`src/rtl/pe_feed_pkg.sv`:
```
// Shared definitions for the PE feed controller: FSM state encoding,
// the default watchdog limit and a counter-width helper.
package pe_feed_pkg;

  // Default number of cycles tolerated in CALC_WAIT before aborting a job
  localparam int TIMEOUT_DFLT = 64;

  // Controller states; the encoding is kept explicit so traces stay readable
  typedef enum logic [2:0] {
    IDLE      = 3'd0,
    LOAD      = 3'd1,
    CALC_RD   = 3'd2,
    CALC_FEED = 3'd3,
    CALC_WAIT = 3'd4,
    DONE      = 3'd5
  } feed_state_e;

  // Number of bits needed to hold values 0..max_val (never less than one)
  function automatic int bits_for(input int max_val);
    if (max_val < 2) begin
      return 1;
    end else begin
      return $clog2(max_val + 1);
    end
  endfunction

endpackage

```
`src/rtl/pe_timeout_cnt.sv`:
```
// Watchdog for the CALC_WAIT state: counts enabled cycles since the last
// clear and flags the cycle in which the TIMEOUT-th enabled cycle is reached.
module pe_timeout_cnt
  import pe_feed_pkg::*;
#(
  parameter int TIMEOUT = TIMEOUT_DFLT
) (
  input  logic aclk,
  input  logic aresetn,
  input  logic clear,
  input  logic enable,
  output logic expired
);

  localparam int CW = bits_for(TIMEOUT);
  localparam logic [CW-1:0] CNT_LAST = CW'(TIMEOUT - 1);
  localparam logic [CW-1:0] CNT_ONE  = CW'(1);

  logic [CW-1:0] cnt_r;

  // Count enabled cycles, restart on clear, saturate at the last value
  always_ff @(posedge aclk or negedge aresetn) begin
    if (!aresetn) begin
      cnt_r <= {CW{1'b0}};
    end else if (clear) begin
      cnt_r <= {CW{1'b0}};
    end else if (enable && (cnt_r != CNT_LAST)) begin
      cnt_r <= cnt_r + CNT_ONE;
    end else begin
      cnt_r <= cnt_r;
    end
  end

  // The count is zero in the first enabled cycle, so reaching CNT_LAST
  // marks the TIMEOUT-th cycle spent waiting.
  assign expired = enable && (cnt_r == CNT_LAST);

endmodule

```
`src/rtl/pe_feed_ctrl.sv`:
```
// Dot-product feed controller: loads the din vector into the PE local RAM,
// then streams the ain vector one element at a time, waiting for the PE to
// acknowledge each accumulation before feeding the next one.
module pe_feed_ctrl
  import pe_feed_pkg::*;
#(
  parameter int SIZE       = 8,
  parameter int L_RAM_SIZE = 3,
  parameter int TIMEOUT    = TIMEOUT_DFLT
) (
  input  logic                  aclk,
  input  logic                  aresetn,
  input  logic                  start,
  output logic                  busy,
  output logic                  done,
  output logic                  err,
  output logic [SIZE-1:0]       result,
  output logic [L_RAM_SIZE:0]   src_addr,
  input  logic [SIZE-1:0]       src_data,
  output logic [L_RAM_SIZE-1:0] pe_addr,
  output logic                  pe_we,
  output logic [SIZE-1:0]       pe_din,
  output logic [SIZE-1:0]       pe_ain,
  output logic                  pe_valid,
  input  logic                  pe_dvalid,
  input  logic [SIZE-1:0]       pe_dout
);

  localparam int N  = 1 << L_RAM_SIZE;
  localparam int AW = L_RAM_SIZE + 1;

  localparam logic [AW-1:0]         LD_LAST = AW'(N);
  localparam logic [AW-1:0]         LD_ONE  = AW'(1);
  localparam logic [L_RAM_SIZE-1:0] K_LAST  = L_RAM_SIZE'(N - 1);
  localparam logic [L_RAM_SIZE-1:0] K_ONE   = L_RAM_SIZE'(1);

  feed_state_e           state_r;
  logic [AW-1:0]         ld_cnt_r;     // LOAD cycle index 0..N
  logic [L_RAM_SIZE-1:0] k_r;          // element currently being fed
  logic [L_RAM_SIZE-1:0] k_next_s;
  logic                  busy_r;
  logic                  done_r;
  logic                  err_r;
  logic [SIZE-1:0]       result_r;
  logic [AW-1:0]         src_addr_r;
  logic [L_RAM_SIZE-1:0] pe_addr_r;
  logic                  pe_we_r;
  logic                  pe_valid_r;
  logic [SIZE-1:0]       ain_hold_r;   // operand kept stable while the PE works
  logic                  wd_clear_s;
  logic                  wd_enable_s;
  logic                  wd_expired_s;

  assign k_next_s    = k_r + K_ONE;
  assign wd_enable_s = (state_r == CALC_WAIT);
  assign wd_clear_s  = ~wd_enable_s;

  pe_timeout_cnt #(
    .TIMEOUT (TIMEOUT)
  ) u_watchdog (
    .aclk    (aclk),
    .aresetn (aresetn),
    .clear   (wd_clear_s),
    .enable  (wd_enable_s),
    .expired (wd_expired_s)
  );

  // Job sequencing FSM; every output register is set on the transition into
  // the state that owns it so it is valid for that whole state.
  always_ff @(posedge aclk or negedge aresetn) begin
    if (!aresetn) begin
      state_r    <= IDLE;
      ld_cnt_r   <= {AW{1'b0}};
      k_r        <= {L_RAM_SIZE{1'b0}};
      busy_r     <= 1'b0;
      done_r     <= 1'b0;
      err_r      <= 1'b0;
      result_r   <= {SIZE{1'b0}};
      src_addr_r <= {AW{1'b0}};
      pe_addr_r  <= {L_RAM_SIZE{1'b0}};
      pe_we_r    <= 1'b0;
      pe_valid_r <= 1'b0;
      ain_hold_r <= {SIZE{1'b0}};
    end else begin
      // Single-cycle strobes drop unless a transition below raises them
      done_r     <= 1'b0;
      pe_we_r    <= 1'b0;
      pe_valid_r <= 1'b0;
      case (state_r)
        IDLE: begin
          if (start) begin
            state_r    <= LOAD;
            busy_r     <= 1'b1;
            err_r      <= 1'b0;
            k_r        <= {L_RAM_SIZE{1'b0}};
            ld_cnt_r   <= {AW{1'b0}};
            src_addr_r <= {AW{1'b0}};
          end else begin
            state_r <= IDLE;
          end
        end

        LOAD: begin
          if (ld_cnt_r == LD_LAST) begin
            // Last din element has just been written; fetch ain[k]
            state_r    <= CALC_RD;
            src_addr_r <= {1'b1, k_r};
          end else begin
            // Read data for address ld_cnt_r arrives next cycle: write it then
            state_r    <= LOAD;
            ld_cnt_r   <= ld_cnt_r + LD_ONE;
            pe_we_r    <= 1'b1;
            pe_addr_r  <= ld_cnt_r[L_RAM_SIZE-1:0];
            src_addr_r <= ld_cnt_r + LD_ONE;
          end
        end

        CALC_RD: begin
          state_r    <= CALC_FEED;
          pe_valid_r <= 1'b1;
          pe_addr_r  <= k_r;
        end

        CALC_FEED: begin
          state_r    <= CALC_WAIT;
          ain_hold_r <= src_data;
        end

        CALC_WAIT: begin
          if (pe_dvalid) begin
            if (k_r == K_LAST) begin
              state_r  <= DONE;
              done_r   <= 1'b1;
              result_r <= pe_dout;
            end else begin
              state_r    <= CALC_RD;
              k_r        <= k_next_s;
              src_addr_r <= {1'b1, k_next_s};
            end
          end else if (wd_expired_s) begin
            state_r  <= DONE;
            done_r   <= 1'b1;
            err_r    <= 1'b1;
            result_r <= pe_dout;
          end else begin
            state_r <= CALC_WAIT;
          end
        end

        DONE: begin
          state_r <= IDLE;
          busy_r  <= 1'b0;
        end

        default: begin
          state_r <= IDLE;
          busy_r  <= 1'b0;
        end
      endcase
    end
  end

  assign busy     = busy_r;
  assign done     = done_r;
  assign err      = err_r;
  assign result   = result_r;
  assign src_addr = src_addr_r;
  assign pe_addr  = pe_addr_r;
  assign pe_we    = pe_we_r;
  assign pe_valid = pe_valid_r;

  // The source buffer answers one cycle after the address, so write data and
  // the fed operand come straight from src_data in the cycle they are used.
  assign pe_din = pe_we_r ? src_data : {SIZE{1'b0}};
  assign pe_ain = (state_r == CALC_FEED) ? src_data : ain_hold_r;

endmodule

```
`config.mk`:
```
export PLATFORM = asap7
export DESIGN_NAME = pe_feed_ctrl
export DESIGN_NICKNAME = d
export VERILOG_FILES = /design/src/rtl/pe_feed_pkg.sv /design/src/rtl/pe_timeout_cnt.sv /design/src/rtl/pe_feed_ctrl.sv
export SDC_FILE = /design/constraint.sdc
export NUM_CORES = 1
export LEC_CHECK = 0
export ABC_CLOCK_PERIOD_IN_PS = 220
export BUFFER_PORTS_ARGS = -buffer_cell BUFx4_ASAP7_75t_R
export CORE_UTILIZATION = 50
export CORNER = BC
export DETAILED_ROUTE_END_ITERATION = 12
export HOLD_SLACK_MARGIN = 12.0
export PLACE_DENSITY = 0.82
export RECOVER_POWER = 50
export REMOVE_ABC_BUFFERS = 1
export SYNTH_ARGS = -nofsm -noshare
export SYNTH_HDL_FRONTEND = slang
export SYNTH_SLANG_ARGS = --single-unit
```
`constraint.sdc`:
```
# times in ps, capacitances in fF
create_clock -name aclk -period 220 [get_ports aclk]
set_input_delay 66 -clock aclk [delete_from_list [all_inputs] [get_ports aclk]]
set_output_delay 66 -clock aclk [all_outputs]
set_load 5 [all_outputs]
```
==> results of run 1 <==
[path summary, 6_finish.rpt]
kind,from,endpoint,slack [ps]
min,src_addr[3],src_addr[3],39
min in group asynchronous,aresetn,u_watchdog.cnt_r[2],44
min reg2reg,src_addr[3],src_addr[3],39
max reg2reg,state_r[2],state_r[0],18
max,state_r[2],pe_ain[4],-35
max in group asynchronous,aresetn,ain_hold_r[3],138
[logic make-up (layout without fill, tap and decap cells)]
group	after synthesis	count (layout)	share of synthesized area
xor gates and xnor gates	3	3	0.0140
other	1	45	0.00127
AOI/OAI and AO/OA	66	66	0.216
and+or+nand+nor	73	73	0.203
DFF	45	45	0.496
buffers and inverters	44	109	0.0699
[timing repair]
item	4_1_cts	5_1_grt
resized for setup	17	2
setup buffers	3	0
pin swaps	1	1
cloned	1	0
hold buffers	0	0
endpoints found under the hold margin	0	0
endpoints found under the setup margin	8	16
[metal layers]
layer  global-route usage  share of wire  up-vias
M6                      0              0        0
M3                  0.149           0.48      135
M7                      0              0        -
M4                 0.0236          0.092       29
M5                 0.0238          0.037        0
M1                      -              -      960
M2                  0.178           0.39     1386
[flip-flops by register name, summed over array words and instances, names as in the netlist]
name / flops
done: 1
busy: 1
k_r: 3
result: 8
ld_cnt_r: 4
state_r: 3
err: 1
pe_we: 1
pe_valid: 1
ain_hold_r: 8
src_addr: 4
pe_addr: 3
u_watchdog.cnt_r: 7
[through the flow]
stage / hold WS, ps / std cells / total power, mW
global placement: 38.8 / 389 / 1.23
detailed placement: 39.6 / 389 / 1.24
finish: 39.1 / 401 / 1.44
floorplan: 37.2 / 268 / 1.02
CTS: 35.4 / 401 / 1.44
global route: 40.4 / 401 / 1.49
[report_power, final]
group          internal [mW]  switching, mW  total (mW)
logic                  0.426          0.422       0.849
registers              0.370         0.0649       0.435
clock network         0.0597         0.0970       0.157
total                  0.856          0.584        1.44
[layout by cell type, fill, tap and decap left out, drive strengths merged, types with 4 or more instances in the layout]
cell type / instances
OA21: 15
NOR2: 6
AND2: 18
NAND2: 18
OAI21: 5
INV: 37
OA211: 18
BUF: 72
TIEHI: 45
DFFASRHQN: 45
OR2: 4
AND3: 7
OR3: 10
AO21: 15
OR4: 4
[area by class of cell]
type	instances	area, sq um
Fill cell	356	21.9
Sequential cell	45	17.1
Multi-Input combinational cell	142	14.9
Timing Repair Buffer	65	6.84
Tie cell	45	1.97
Tap cell	60	1.75
Inverter	36	1.74
Clock buffer	7	0.612
Clock inverter	1	0.0729
[cells in the mapped netlist, types with 5 or more instances]
library cell	number	area [sq um]
AND2x2	18	1.57
AND3x1	7	0.612
AO21x1	15	1.31
BUFx2	5	0.365
DFFASRHQNx1	45	17.1
INVx1	32	1.40
NAND2x1	18	1.57
OA211x2	18	2.10
OA21x2	15	1.53
OAI21x1	5	0.583
OR3x1	8	0.700
[critical path, stage by stage, from the launching register on]
cell         delay [ps]
DFFASRHQNx1          54
INVx4                 6
OR3x1                26
BUFx6f               20
NAND2x1               9
OA21x2               19
BUFx6f               14
==> impl_results.md, run 1 <==
* Ant. Diodes at 0
* DRT antenna net count at 0
* First-pass DRT Iterations at 4
* Critical path class: flop to output port
* Worst slew margin at 0.530
* # clock sinks at 45
* Failing checks: negative setup slack
* Boundary Pins at 56
* CP arrival at 189 ps
* Gr usage total at 0.0764
* Clock Latency Late Sink at 41 ps
* Largest net degree at the start of global routing at 46
* Yosys warns at 1
* #FFs+latches synth at 45
* Synth-to-layout area growth at 30.8%
* Nets at 360
* Global-route wire length before repair at 1080 um
* Routed WL per cell at 1.63 um
* Hold Path Cell Cnt at 1
* Iteration-0 DRC count of the detailed router at 80
* M2 WL at 253 um
* GR Overflow Total at 0
* # port buffers at 55
* Core area at 66.9 sq um
* Design Area, Final at 45.0 sq um
* Setup WS pre-CTS at 4.71 ps
* Die footprint at 106 sq um
* Site row count at 30
* Worst VDD drop at 0.00709 V
* Hpwl dp at 499 um
* Unrepaired setup endpoints after global routing: true
* Root Buffer: BUFx2
* Wire length on M4 at 60 um
* H-tree Lvls at 2
* Hold Path Class: flop to flop
* Final worst slack at -35.2 ps
* Mean Syn Cell Area at 0.148 sq um
* Die height at 10.3 um
* Vias per cell at 6.26
* Num CTS Buffers at 5
* Fin util at 0.672
* Synth Cell Area at 34.4 sq um
* Synth cell types at 36
* Share of layout cells above drive strength 1 at 0.431
* Gpl congestion at 0.531
* CTS tree: built
* Worst Reg-to-Reg Cells at 7
* Cells after synthesis at 232
* # DRC at 0
* Status: finished with violations
* Placement Cell Area at 43.6 sq um
* Die width at 10.3 um
* Wirelength, routed at 654 um
* F_max at 3920 MHz
* Worst Tran Pin Value at 150 ps
* Initial Utilization at 0.514
* Final setup viols at 8
* CTS clk-pin slew, worst paths at 29 ps
* Total number of vias at 2510
* Kind of end point of the critical path: output port
* Sequential area share after synthesis at 0.496
* CP Max Fanout at 8
* CP Launch Type: flop
* M3 wire length at 316 um
* Pwr Density at 32000 nW/um^2
* Required @ worst endpoint at 154 ps
* P_leak at 24.1 nW
* Fin crit share at 1.16
* Vias in the first global route at 2348
* Fin. Hold Viols at 0
* Max-cap violations at 0
* Setup tns final at -276 ps
* Max Slew Vio Count at 0
* Final min period at 255 ps
* Deepest clock path buffer count at 2
* Clock Skews at 4.22 ps
* Main synth FF type: DFFASRHQNx1
* Synth async-reset ratio at 1.00
Note: power is estimated with default switching activity, not from simulation.
==> run 2, diff against run 1 <==
Settings changed: CTS_BUF_LIST set to BUFx16f_ASAP7_75t_R.
==> run 2 against run 1 <==
Against the previous run:
- worst hold slack gained 0.62 ps
- clock power increased by 110%
- clock-buffer cell count shrank 2
- core utilization up 1.6 points
- global-route usage is 0.073 points higher
- critical path depth is the same
- the run still ends with negative setup slack unresolved
- largest power group unchanged
==> impl_results.md, run 2 (synthesis results as in run 1) <==
* Num CTS Buffers at 5 (unchanged)
* CP Cell Sequence: INVx4 > OR3x1 > BUFx6f > NAND2x1 > OA21x2 > BUFx6f
* Max-cap violations at 0 (unchanged)
* Critical path class: flop to output port
* Root Buffer: BUFx16f
* # clock sinks at 45 (unchanged)
* Initial Utilization at 0.514 (unchanged)
* Core area at 66.9 sq um (unchanged)
* Failing checks: negative setup slack
* Launch point of the critical path: state_r[2]
* Worst VDD drop at 0.00872 V (+23%)
* Pwr Density at 35100 nW/um^2 (+9.6%)
* Wirelength, routed at 658 um (+0.61%)
* Final worst slack at -23.3 ps (+12.0 ps)
* Hold Path Class: flop to flop
* Die height at 10.3 um (unchanged)
* # port buffers at 55 (unchanged)
* GR Overflow Total at 0 (unchanged)
* Clock Latency Late Sink at 32 ps (-8 ps)
* Fin. Hold Viols at 0 (unchanged)
* # DRC at 0 (unchanged)
* Die width at 10.3 um (unchanged)
* Required @ worst endpoint at 154 ps (about the same)
* Gpl congestion at 0.531 (unchanged)
* Final setup viols at 8 (unchanged)
* Fin util at 0.688 (+0.0161)
* Kind of end point of the critical path: output port
* Unrepaired setup endpoints after global routing: true
* Design Power at 1.62 mW (+12%)
* Boundary Pins at 56 (unchanged)
* DRT antenna net count at 0 (unchanged)
* Gr usage total at 0.0771 (+0.000730)
* Worst path bufs/invs at 3 (unchanged)
* CP Max Fanout at 8 (unchanged)
* Site row count at 30 (unchanged)
* R2R Path Start: state_r[2]
* CP arrival at 177 ps (-12 ps)
* Clock Skews at 2.28 ps (-1.95 ps)
* Die footprint at 106 sq um (unchanged)
* Max Slew Vio Count at 0 (unchanged)
* Critical-path top delay cell: DFFASRHQNx1
* Iteration-0 DRC count of the detailed router at 81 (+1.3%)
* CP Launch Type: flop
* Hold wc startpoint: src_addr[3]
* First-pass DRT Iterations at 4 (unchanged)
* R2r setup slk at 19 ps (about the same)
* Share of layout cells above drive strength 1 at 0.425 (-0.00587)
* CP top delay family: flip-flops
* Ant. Diodes at 0 (unchanged)
* Hpwl dp at 499 um (unchanged)
* Fin crit share at 1.11 (-0.0544)
* Worst Tran Pin Value at 149 ps (-0.939 ps)
* H-tree Lvls at 2 (unchanged)
* Total number of vias at 2529 (+0.76%)
* Setup tns final at -180 ps (+95.7 ps)
* Most frequent cells in the layout: BUFx4, DFFASRHQNx1, TIEHIx1, INVx1
* Most used cell, CP: BUFx6f
* Commonest non-fill, non-tap cell in the layout: BUFx4
* Nets at 360 (unchanged)
* CTS tree: built
* Routed WL per cell at 1.64 um (+0.61%)
* Synth-to-layout area growth at 33.9%
* P_leak at 25.3 nW (+5.2%)
* F_max at 4110 MHz (+4.9%)
* Worst slew margin at 0.533 (+0.00294)
* Final min period at 243 ps (-12.0 ps)
* Vias in the first global route at 2348 (unchanged)
* Status: finished with violations
* Vias per cell at 6.31 (+0.76%)
* Largest net degree at the start of global routing at 46 (unchanged)
* Deepest clock path buffer count at 2 (unchanged)
* Global-route wire length before repair at 1080 um (+0.74%)
* Worst path max stage delay at 49 ps (-4 ps)
* CTS clk-pin slew, worst paths at 9 ps (-21 ps)
run 2: report_power, final:
group / total, mW / internal (mW) / switching (mW) / leakage (nW)
Clock: 0.331 / 0.211 / 0.120 / 1.73
Combinational: 0.848 / 0.426 / 0.421 / 18.7
Sequential: 0.438 / 0.374 / 0.0638 / 4.94
Total: 1.62 / 1.01 / 0.605 / 25.3
run 2: through the flow:
step | hold slack [ps] | area [sq um] | std cells | worst slack [ps]
after floorplan | 37.2 | 35.6 | 268 | -14.1
after global placement | 38.8 | 43.6 | 389 | 6.93
after detailed placement | 39.6 | 43.6 | 389 | 4.71
after CTS | 39.8 | 46.1 | 401 | -24.6
after global routing | 41.1 | 46.1 | 401 | -27.8
final | 39.7 | 46.1 | 401 | -23.3
run 2: layout make-up:
type / instances / area, sq um
clock buffer: 5 / 1.60
clock inverter: 3 / 0.175
fill: 349 / 20.9
inverter: 36 / 1.72
multi-input combinational: 142 / 14.9
sequential: 45 / 17.1
tap: 60 / 1.75
tie: 45 / 1.97
timing repair buffer: 65 / 6.84
run 2: worst paths after layout:
path / endpoint / cells after the start
worst max-delay path: pe_ain[4] / 6
worst min-delay path: src_addr[3] / 1
worst max register to register: state_r[0] / 7
worst min register to register: src_addr[3] / 1
max in group asynchronous: ain_hold_r[3] / 1
min in group asynchronous: u_watchdog.cnt_r[3] / 1
run 2: repair_timing:
item / 4_1_cts / 5_1_grt
pin swaps: 1 / 1
endpoints found under the setup margin: 8 / 8
cloned: 1 / 0
hold buffers: 0 / 0
gates resized for setup: 17 / 1
setup buffers: 3 / 0
run 2: layer usage:
layer	track usage	part of all wire	routed length, um
M2	0.180	0.38	247
M3	0.150	0.49	321
M4	0.0213	0.094	62
M5	0.0273	0.040	26
M6	0	0	0
M7	0	0	0
